`src/rtl/clock_divider_mc.sv`:
```
// clock_divider_mc: multi-channel programmable divider with shadowed period/high config applied at wrap.
// Optional CLOCK_DIVIDER_MC_SYNC_EN adds sync_all to phase-align every programmed channel.
module clock_divider_mc #(
  parameter int NUM_CH = 4,
  parameter int CNT_W = 21,
  parameter int CH_W = (NUM_CH > 1) ? $clog2(NUM_CH) : 1
) (
  input  logic              clk,
  input  logic              rst,
  input  logic [NUM_CH-1:0] en,
  input  logic              cfg_we,
  input  logic [CH_W-1:0]   cfg_ch,
  input  logic [CNT_W-1:0]  cfg_period,
  input  logic [CNT_W-1:0]  cfg_high,
`ifdef CLOCK_DIVIDER_MC_SYNC_EN
  input  logic              sync_all,
`endif
  output logic [NUM_CH-1:0] clk_out,
  output logic [NUM_CH-1:0] tick,
  output logic [NUM_CH-1:0] cfg_pending
);
  for (genvar g = 0; g < NUM_CH; g++) begin : g_ch
    logic [CNT_W-1:0] r_p_sh, r_h_sh, r_p_act, r_h_act, r_cnt;
    logic r_out, r_tick, r_pend;
    logic w_wr, w_run, w_wrap, w_sync;
    assign w_wr   = cfg_we && (cfg_ch == CH_W'(g));
    assign w_run  = en[g] && (r_p_act != '0);
    assign w_wrap = r_cnt >= r_p_act - 1'b1;
`ifdef CLOCK_DIVIDER_MC_SYNC_EN
    assign w_sync = sync_all && (r_p_act != '0);
`else
    assign w_sync = 1'b0;
`endif
    always_ff @(posedge clk) begin
      if (rst) begin
        r_p_sh  <= '0;
        r_h_sh  <= '0;
        r_p_act <= '0;
        r_h_act <= '0;
        r_cnt   <= '0;
        r_out   <= 1'b0;
        r_tick  <= 1'b0;
        r_pend  <= 1'b0;
      end else begin
        if (w_sync || (w_run && w_wrap)) begin
          r_cnt  <= '0;
          r_tick <= 1'b1;
          if (r_pend) begin
            r_p_act <= r_p_sh;
            r_h_act <= r_h_sh;
            r_pend  <= 1'b0;
          end
        end else if (w_run) begin
          r_cnt  <= r_cnt + 1'b1;
          r_tick <= 1'b0;
        end else begin
          r_tick <= 1'b0;
          // a stopped channel takes new config immediately instead of waiting for a wrap
          if (r_pend) begin
            r_p_act <= r_p_sh;
            r_h_act <= r_h_sh;
            r_cnt   <= '0;
            r_pend  <= 1'b0;
          end
        end
        if (w_run) r_out <= r_cnt < r_h_act;
        if (w_wr) begin
          r_p_sh <= cfg_period;
          r_h_sh <= cfg_high;
          r_pend <= 1'b1;
        end
      end
    end
    assign clk_out[g]     = r_out;
    assign tick[g]        = r_tick;
    assign cfg_pending[g] = r_pend;
  end
endmodule

```
`config.mk`:
```
export PLATFORM = ihp-sg13g2
export DESIGN_NAME = clock_divider_mc
export DESIGN_NICKNAME = d
export VERILOG_FILES = /design/src/rtl/clock_divider_mc.sv
export SDC_FILE = /design/constraint.sdc
export NUM_CORES = 1
export LEC_CHECK = 0
export BUFFER_PORTS_ARGS = -buffer_cell sg13g2_buf_2
export CAP_MARGIN = 25
export CORE_UTILIZATION = 58
export CTS_BUF_LIST = sg13g2_buf_8
export DETAILED_ROUTE_END_ITERATION = 7
export PLACE_DENSITY = 0.8
export SLEW_MARGIN = 30
export SYNTH_ARGS = -nofsm -noshare
export SYNTH_HDL_FRONTEND = slang
export SYNTH_SLANG_ARGS = --single-unit
```
`constraint.sdc`:
```
create_clock -name clk -period 2.3 [get_ports clk]
set_input_delay 0.46 -clock clk [delete_from_list [all_inputs] [get_ports clk]]
set_output_delay 0.46 -clock clk [all_outputs]
set_load 0.03 [all_outputs]
```
==> results of run 1 <==
## state kept, by name, summed over array words and instances, names as in the netlist
name and count:
g_ch.r_cnt 84, g_ch.r_h_act 84, g_ch.r_h_sh 84, g_ch.r_p_act 84
g_ch.r_p_sh 84, g_ch.r_out 4, g_ch.r_pend 4, g_ch.r_tick 4
## power groups by stage
stage                     Combinational (mW)  Sequential (mW)  Clock (mW)
after global routing                   0.978             10.4        4.20
after detailed placement               0.778             10.5           0
after global placement                 0.753             10.5           0
after floorplan                        0.555             10.4           0
final                                  0.891             10.4        3.93
after CTS                              0.787             10.4        3.94
## worst max-delay path, cell delays in order, from the launching register on
cell	delay, ns
dfrbpq_2	0.21
nor4_2	0.17
nand4_1	0.15
buf_2	0.12
buf_1	0.07
buf_1	0.07
nor4_2	0.21
buf_1	0.15
xnor2_1	0.07
a221oi_1	0.13
nor2b_1	0.14
a221oi_1	0.10
buf_1	0.10
a21oi_2	0.14
buf_8	0.14
buf_8	0.10
mux2_1	0.16
and2_1	0.09
## repair_timing
item | CTS | global route
gates resized for setup | 16 | 200
endpoints found under the setup margin | 112 | 249
pin swaps | 13 | 87
setup buffers | 19 | 54
## cell type report
| class | count | area, um2 |
|---|---|---|
| Clock buffer | 65 | 1530 |
| Fill cell | 3889 | 26700 |
| Inverter | 111 | 604 |
| Multi-Input combinational cell | 2286 | 22700 |
| Sequential cell | 432 | 21200 |
| Tie cell | 432 | 3140 |
| Timing Repair Buffer | 493 | 5140 |
## final timing paths
check | startpoint | endpoint | cells past startpoint
worst max-delay path | g_ch[2].r_p_act[0] | g_ch[2].r_p_act[11] | 17
worst min-delay path | g_ch[3].r_h_sh[13] | g_ch[3].r_h_act[13] | 2
worst max register to register | g_ch[2].r_p_act[0] | g_ch[2].r_p_act[11] | 17
worst min register to register | g_ch[3].r_h_sh[13] | g_ch[3].r_h_act[13] | 2
## placed cells by master, fill, tap and decap left out, drive strengths merged, types with 124 or more instances in the layout
cell      n
dfrbpq  432
o21ai   218
tiehi   432
nor2    167
nand2   495
a21oi   350
nand2b  124
buf     558
mux2    135
nor2b   214
## metal layers
metal / up-vias / global-route usage / wire length [um]
Metal2: 10800 / 0.312 / 52300
Metal5: - / 0 / 129
Metal4: 9 / 0.00397 / 6660
Metal1: 11900 / - / -
Metal3: 1030 / 0.178 / 39600
## stage by stage
stage / util / TNS, ns / instance area, um2 / power (mW)
floorplan: - / -0.397 / 50600 / 11.0
global placement: 0.625 / -0.872 / 50600 / 11.2
detailed placement: 0.625 / -2.41 / 50600 / 11.2
CTS: 0.646 / 0 / 52300 / 15.1
global route: 0.670 / -29.17 / 54300 / 15.5
finish: 0.670 / -7.48 / 54300 / 15.2
## logic make-up (layout without fill, tap and decap cells)
family	count (synthesis)	count (layout)	share of synthesized area
AO/OA/AOI/OAI	716	716	0.147
XOR/XNOR	47	47	0.0144
buffers and inverters	494	669	0.0866
flip-flops	432	432	0.446
multiplexers	135	135	0.0516
other	1	432	0.000153
AND/OR/NAND/NOR	1388	1388	0.254
==> flow_summary_export.csv, run 1 <==
group,metric,value,unit
clock_network,htreeDepth,3,
setup_path,critPathRequiredTime,2.50,ns
power_and_ir_drop,internal_power,12.7,mW
timing,slew_viol_final,0,
logic_synthesis,synth.most_common_cell,"nand2_1",
grt,grt_pass1_wl,150000,um
die,dieArea,103000,um2
power_and_ir_drop,power.clock.fraction,0.259,
placed_design,gp_congestion,0.492,
clock_network,insertion_delay,0.32,ns
die,start_util,0.587,
logic_synthesis,synth_top_flop_cell,"dfrbpq_1",
timing,finalHoldViolCount,0,
routing,postRouteAntennaNets,0,
routing,routedWlPerCell,25.8,um
routing,wirelength,98600,um
logic_synthesis,yosysTopAreaCellShare,0.446,
timing,hold_ws,0.295,ns
grt,grtUsageTotal,0.120,
power_and_ir_drop,comb_power_share,0.059,
cells_and_area,nNetsFinal,3870,
die,die_h,321,um
logic_synthesis,synth_area,47500,um2
timing,drv_fanout,0,
logic_synthesis,netlist_top_cells_area,"dfrbpq_1 (45%), nand2_1 (7.5%), a21oi_1 (6.7%)",
cells_and_area,antenna_cells,0,
status,status,"finished with violations",
logic_synthesis,synth_seq_cells,432,
placed_design,dp_slack,-0.0975,ns
setup_path,cp_max_fo,8,
routing,drt_pre_antenna_iters,5,
logic_synthesis,yosys_warnings,1,
power_and_ir_drop,p_sw,2.47,mW
routing,drt_iter0_drc,1684,
timing,setup_violations,113,
setup_path,endpoint_kind,"register",
grt,grt_pass1_vias,22300,
logic_synthesis,yosys.area.top_type,"dfrbpq_1",
status,violations,"negative setup slack",
die,rows,75,
routing,remaining_drc_errors,0,
routing,viasPerCell,6.22,
timing,fin_skew,0.0104,ns
routing,dr_total_vias,23800,
power_and_ir_drop,ir_drop,12400,uV
clock_network,cts_buffers,63,
grt,antenna_found_initial,0,
flow_run,drv_cap,0,
clock_network,clockRootBuffer,"buf_8",
clock_network,cts_hold_buf,0,
cells_and_area,fin_cells,3819,
grt,grt_max_degree,9,
power_and_ir_drop,powerDensity,280,nW/um2
power_and_ir_drop,power_leakage,1980,nW
logic_synthesis,ys_seq_area_frac,0.446,
logic_synthesis,synth_common_cells,"nand2_1 (494), dfrbpq_1 (432), a21oi_1 (350)",
die,die_w,321,um
logic_synthesis,synth_cell_types,37,
timing,worst_pin_slew,0.388,ns
placed_design,place_hpwl,75600,um
timing,max_clock_freq,414,MHz
setup_path,worstSetupPathType,"reg2reg",
clock_network,cts.path.max_buffers,3,
setup_path,critPathLaunchType,"register",
placed_design,io_buffers,62,
placed_design,dp.cells,3687,
die,io_pins,63,
clock_network,clkTransAtPathRegs,0.04,ns
setup_path,rrSetupSlack,-0.12,ns
setup_path,cp.arrival,2.62,ns
worst_hold_path,hp-class,"reg2reg",
cells_and_area,drive_gt1_frac,0.0882,
cells_and_area,area_growth,14.2,%
grt,grt-ovfl-total,0,
timing,rsz0062_at_grt,"yes",
die,n_tap_cell,0,
timing,final.min_clock_period,2.42,ns
logic_synthesis,avgSynthCellArea,14.8,um2
logic_synthesis,syn_inst,3213,
timing,period_share,1.05,
timing,finalWorstSetupSlack,-0.116,ns
power_and_ir_drop,sw_frac_of_total,0.163,
clock_network,clock-sinks,432,
die,design.core.area,81000,um2
timing,slew_headroom,0.845,
power_and_ir_drop,p_seq_frac,0.682,
clock_network,cts_tree,"done",
Note: power is estimated with default switching activity, not from simulation.
==> inputs of run 2 (changes only) <==
--- a/config.mk
+++ b/config.mk
@@ -10,7 +10,8 @@
 export CORE_UTILIZATION = 58
 export CTS_BUF_LIST = sg13g2_buf_8
 export DETAILED_ROUTE_END_ITERATION = 7
-export PLACE_DENSITY = 0.8
+export PLACE_DENSITY_LB_ADDON = 0.1
+export RECOVER_POWER = 100
 export SLEW_MARGIN = 30
 export SYNTH_ARGS = -nofsm -noshare
 export SYNTH_HDL_FRONTEND = slang
==> flow_summary_export.csv, run 2 (synthesis results as in run 1) <==
group,metric,value,unit
status,status,"finished with violations",
status,violations,"negative setup slack",
clock_network,insertion_delay,0.33,ns
grt,grt_max_degree,9,
cells_and_area,register_area,21200,um2
timing,finalWorstSetupSlack,-0.120,ns
die,die_h,321,um
cells_and_area,nFillCells,3950,
die,rows,75,
timing,slew_viol_final,0,
grt,use_metal4,0.00677,
grt,antenna_found_initial,0,
die,design.core.area,81000,um2
setup_path,critPathRequiredTime,2.50,ns
setup_path,path_cells,"nor4_2 -> nand4_1 -> buf_2 -> or4_1 -> or4_1 -> xor2_1 -> o21ai_1 -> inv_1 -> a221oi_1 -> buf_2 -> nand3_1 -> buf_8 -> buf_8 -> o21ai_1 -> a21o_1",
timing,slew_headroom,0.804,
timing,max_clock_freq,413,MHz
setup_path,r2r_cells,15,
die,start_util,0.587,
worst_hold_path,holdPathStages,2,
cells_and_area,nNetsFinal,3912,
die,io_pins,63,
routing,drt_iter0_drc,1702,
setup_path,cp-startpoint,"g_ch[2].r_p_act[8]",
power_and_ir_drop,power_leakage,1910,nW
placed_design,io_buffers,62,
clock_network,cts_hold_buf,0,
die,dieArea,103000,um2
grt,grt_util_metal3,0.182,
grt,grt_use_metal2,0.299,
timing,setup_violations,124,
routing,routedWlPerCell,25.1,um
timing,period_share,1.05,
setup_path,endpoint_kind,"register",
clock_network,clockRootBuffer,"buf_8",
flow_run,drv_cap,0,
cells_and_area,final_cell_mix,"nand2_1 (467), tiehi (432), dfrbpq_1 (426)",
clock_network,cts_buffers,64,
timing,drv_fanout,0,
power_and_ir_drop,powerDensity,277,nW/um2
setup_path,r2r-start,"g_ch[2].r_p_act[8]",
setup_path,cp.arrival,2.62,ns
setup_path,cpPeakStageDelay,0.22,ns
timing,rsz0062_at_grt,"yes",
routing,viasPerCell,6.04,
clock_network,htreeDepth,3,
grt,grt_pass1_wl,148000,um
placed_design,gp_congestion,0.503,
placed_design,dp_slack,-0.150,ns
routing,postRouteAntennaNets,0,
cells_and_area,layout_commonest_cell,"nand2_1",
clock_network,cts_tree,"done",
setup_path,critPathLaunchType,"register",
timing,fin_skew,0.0136,ns
clock_network,clock-sinks,432,
routing,wirelength,97100,um
timing,final.min_clock_period,2.42,ns
power_and_ir_drop,ir_drop,11600,uV
routing,dr_total_vias,23300,
placed_design,place_hpwl,74100,um
timing,fin_tns_setup,-2.44,ns
routing,remaining_drc_errors,0,
setup_path,worstSetupPathType,"reg2reg",
die,n_tap_cell,0,
cells_and_area,drive_gt1_frac,0.0955,
worst_hold_path,worstHoldStart,"g_ch[0].r_out",
worst_hold_path,hp-class,"reg2reg",
setup_path,crit_path_top_delay_cell,"or4_1",
setup_path,worst-path-buf-inv,5,
routing,drt_pre_antenna_iters,5,
timing,worst_pin_slew,0.490,ns
grt,grtUsageTotal,0.119,
setup_path,cp.depth,15,
grt,busiest_layer,"Metal2",
clock_network,cts.path.max_buffers,3,
cells_and_area,area_growth,15.9,%
die,die_w,321,um
grt,grt_pass1_vias,22300,
clock_network,clkTransAtPathRegs,0.03,ns
timing,hold_ws,0.294,ns
grt,grt-ovfl-total,0,
cells_and_area,antenna_cells,0,
timing,finalHoldViolCount,0,
setup_path,cp_max_fo,6,
cells_and_area,multi_input_area,22800,um2
setup_path,path_delay_family,"simple AND/OR/NAND/NOR gates",
==> run 2: cell types whose count changed in the layout (fill, tap and decap cells not counted), moves of 11 or more <==
cell and delta:
a21oi_1 -13, nor2_2 +11, buf_1 +43, buf_2 -11, nor2_1 -11, a21oi_2 +13
==> run 2: repair_timing <==
| item | CTS | global route |
|---|---|---|
| gates resized for setup | 22 | 241 |
| pin swaps | 18 | 134 |
| cloned | 0 | 0 |
| setup endpoints to repair | 190 | 254 |
| setup buffers | 23 | 62 |
==> run 2: per-stage QoR <==
stage | area (um2) | util | total power, mW | instances
after floorplan | 50600 | - | 11.0 | 3644
after global placement | 51000 | 0.629 | 11.2 | 3715
after detailed placement | 51000 | 0.629 | 11.3 | 3715
after CTS | 52800 | 0.652 | 15.2 | 3806
after global routing | 55100 | 0.680 | 15.6 | 3863
final | 55100 | 0.680 | 15.2 | 3863
==> run 2: final timing paths <==
| path | endpoint | slack [ns] |
|---|---|---|
| setup reg to reg | g_ch[2].r_cnt[6] | -0.12 |
| hold reg to reg | g_ch[0].r_out | 0.29 |
| setup / recovery | g_ch[2].r_cnt[6] | -0.12 |
| hold / removal | g_ch[0].r_out | 0.29 |
==> run 2: tightest hold or removal path, stage by stage (launching register included) <==
cell      delay (ns)
dfrbpq_1        0.18
nand3_1         0.04
o21ai_1         0.04
==> run 2: per-layer routing <==
metal,share of wire,vias to the layer above,wire length (um)
Metal5,0.00044,-,43
Metal3,0.42,882,40500
Metal4,0.063,12,6100
Metal2,0.52,10500,50500
Metal1,-,11900,-
==> run 2: final cells by class <==
cell class / count / area share
flip-flops and latches: 432 / 0.385
clock inverters: 3 / 0.000527
tie cells: 432 / 0.0569
clock buffers: 65 / 0.0278
inverters: 111 / 0.0110
repair buffers: 534 / 0.104
multi-input cells: 2286 / 0.415
==> run 2: where the power goes <==
group | internal, mW | switching, mW
clock network | 2.09 | 1.86
logic | 0.348 | 0.573
registers | 10.3 | 0.0543
total | 12.7 | 2.49
==> inputs of run 3 (changes only) <==
--- a/config.mk
+++ b/config.mk
@@ -5,11 +5,11 @@
 export SDC_FILE = /design/constraint.sdc
 export NUM_CORES = 1
 export LEC_CHECK = 0
-export BUFFER_PORTS_ARGS = -buffer_cell sg13g2_buf_2
 export CAP_MARGIN = 25
 export CORE_UTILIZATION = 58
 export CTS_BUF_LIST = sg13g2_buf_8
 export DETAILED_ROUTE_END_ITERATION = 7
+export DONT_BUFFER_PORTS = 1
 export PLACE_DENSITY_LB_ADDON = 0.1
 export RECOVER_POWER = 100
 export SLEW_MARGIN = 30
==> flow_summary_export.csv, run 3 (synthesis results as in run 1) <==
group,metric,value,unit
clock_network,clockRootBuffer,"buf_8",
routing,drt_iter0_drc,1461,
setup_path,path_cells,"nor4_2 -> nand3_1 -> buf_2 -> nor3_2 -> buf_1 -> o21ai_1 -> o21ai_1 -> a221oi_1 -> buf_1 -> o21ai_1 -> o21ai_1 -> o21ai_1 -> buf_8 -> buf_8 -> buf_4 -> nand2b_1 -> a21oi_2",
timing,slew_headroom,0.647,
routing,viasPerCell,6.11,
timing,finalWorstSetupSlack,-0.0826,ns
cells_and_area,nNetsFinal,3735,
routing,remaining_drc_errors,0,
clock_network,cts.path.max_buffers,3,
cells_and_area,nFillCells,4100,
clock_network,clock-sinks,432,
cells_and_area,layout_commonest_cell,"nand2_1",
grt,grt_max_degree,411,
timing,period_share,1.04,
die,die_h,321,um
placed_design,io_buffers,0,
status,status,"finished with violations",
power_and_ir_drop,ir_drop,7930,uV
die,io_pins,63,
clock_network,cts_buffers,63,
cells_and_area,drive_gt1_frac,0.0676,
timing,drv_fanout,0,
cells_and_area,final_area,52800,um2
setup_path,cp_max_fo,8,
setup_path,r2r_cells,17,
setup_path,crit_path_frequent_cell,"o21ai_1",
clock_network,cts_tree,"done",
timing,slew_viol_final,0,
routing,metal2_length,47800,um
timing,worst_pin_slew,0.884,ns
timing,final.min_clock_period,2.38,ns
die,design.core.area,81000,um2
placed_design,place_area,49600,um2
routing,dr_wl_metal3,40000,um
routing,dr_total_vias,22500,
routing,drt_pre_antenna_iters,5,
timing,max_clock_freq,420,MHz
timing,finalHoldViolCount,0,
setup_path,critPathRequiredTime,2.46,ns
cells_and_area,final_cell_mix,"nand2_1 (481), tiehi (432), dfrbpq_1 (420)",
power_and_ir_drop,power_leakage,2010,nW
placed_design,dp.cells,3568,
setup_path,cpPeakStageDelay,0.21,ns
flow_run,drv_cap,0,
die,rows,75,
timing,setup_violations,79,
setup_path,path_delay_family,"compound AO/OA/AOI/OAI gates",
setup_path,crit_path_top_delay_cell,"o21ai_1",
cells_and_area,fin_cells,3684,
timing,rsz0062_at_grt,"yes",
routing,wl_metal4,5790,um
routing,postRouteAntennaNets,0,
die,dieArea,103000,um2
setup_path,cp.arrival,2.54,ns
setup_path,rrSetupSlack,-0.08,ns
die,die_w,321,um
grt,grt_pass1_vias,21900,
grt,grt_pass1_wl,146000,um
placed_design,place_hpwl,70400,um
routing,wirelength,93700,um
power_and_ir_drop,totalPowerFinal,15.0,mW
timing,hold_ws,0.226,ns
grt,grtUsageTotal,0.117,
clock_network,clkTransAtPathRegs,0.03,ns
placed_design,gp_congestion,0.478,
setup_path,worst-path-buf-inv,6,
die,n_tap_cell,0,
setup_path,worstSetupPathType,"reg2reg",
cells_and_area,area_growth,11.1,%
worst_hold_path,worstHoldStart,"rst",
power_and_ir_drop,powerDensity,284,nW/um2
worst_hold_path,holdPathStages,1,
grt,grt-ovfl-total,0,
routing,routedWlPerCell,25.4,um
clock_network,htreeDepth,3,
clock_network,cts_hold_buf,0,
clock_network,insertion_delay,0.33,ns
setup_path,endpoint_kind,"register",
setup_path,r2r-start,"g_ch[3].r_p_act[3]",
timing,fin_skew,0.0122,ns
worst_hold_path,whs_endpoint,"g_ch[1].r_h_sh[0]",
worst_hold_path,hp-class,"in2reg",
setup_path,critPathLaunchType,"register",
status,violations,"negative setup slack",
die,start_util,0.587,
setup_path,r2r_end,"g_ch[3].r_p_act[16]",
cells_and_area,antenna_cells,0,
grt,antenna_found_initial,0,
-- run 3: how the worst max path moves through the flow --
stage	endpoint	cells past startpoint	from	slack, ns
after floorplan	g_ch[1].r_h_act[0]	18	g_ch[1].r_p_act[2]	-0.01
after global placement	g_ch[0].r_p_act[17]	13	g_ch[0].r_p_act[10]	-0.12
after detailed placement	g_ch[0].r_p_act[16]	15	g_ch[0].r_p_act[0]	-0.13
after CTS	g_ch[1].r_p_act[18]	13	g_ch[1].r_p_act[0]	-0.05
after global routing	g_ch[3].r_p_act[16]	15	g_ch[3].r_p_act[3]	-0.23
final	g_ch[3].r_p_act[16]	17	g_ch[3].r_p_act[3]	-0.08
-- run 3: per-layer routing --
layer,up-vias,part of all wire,global-route usage
Metal3,794,0.43,0.182
Metal1,11600,-,-
Metal2,10100,0.51,0.290
Metal4,4,0.062,0.00768
Metal5,-,0.00015,0
-- run 3: through the flow --
step                worst slack [ns]  setup TNS, ns   util
floorplan                    -0.0132         -0.397      -
global placement              -0.120          -9.33  0.613
detailed placement            -0.134         -12.23  0.613
CTS                          -0.0484          -1.23  0.637
global route                  -0.231         -29.57  0.652
finish                       -0.0826          -1.81  0.652
-- run 3: repair_timing --
item	4_1_cts	5_1_grt
pin swaps	32	75
setup buffers	26	33
resized for setup	44	139
setup endpoints to repair	207	252
-- run 3: power breakdown --
group	total (mW)	internal, mW	switching, mW
combinational	0.683	0.279	0.403
clock	3.96	2.08	1.88
sequential	10.4	10.3	0.0554
total	15.0	12.7	2.34
-- run 3: final cells by class --
| cell class | count | area, um2 | share of cell area |
|---|---|---|---|
| Timing Repair Buffer | 358 | 3730 | 0.0707 |
| Tie cell | 432 | 3140 | 0.0594 |
| Clock buffer | 65 | 1530 | 0.0291 |
| Sequential cell | 432 | 21200 | 0.402 |
| Multi-Input combinational cell | 2286 | 22600 | 0.428 |
| Inverter | 111 | 604 | 0.0115 |
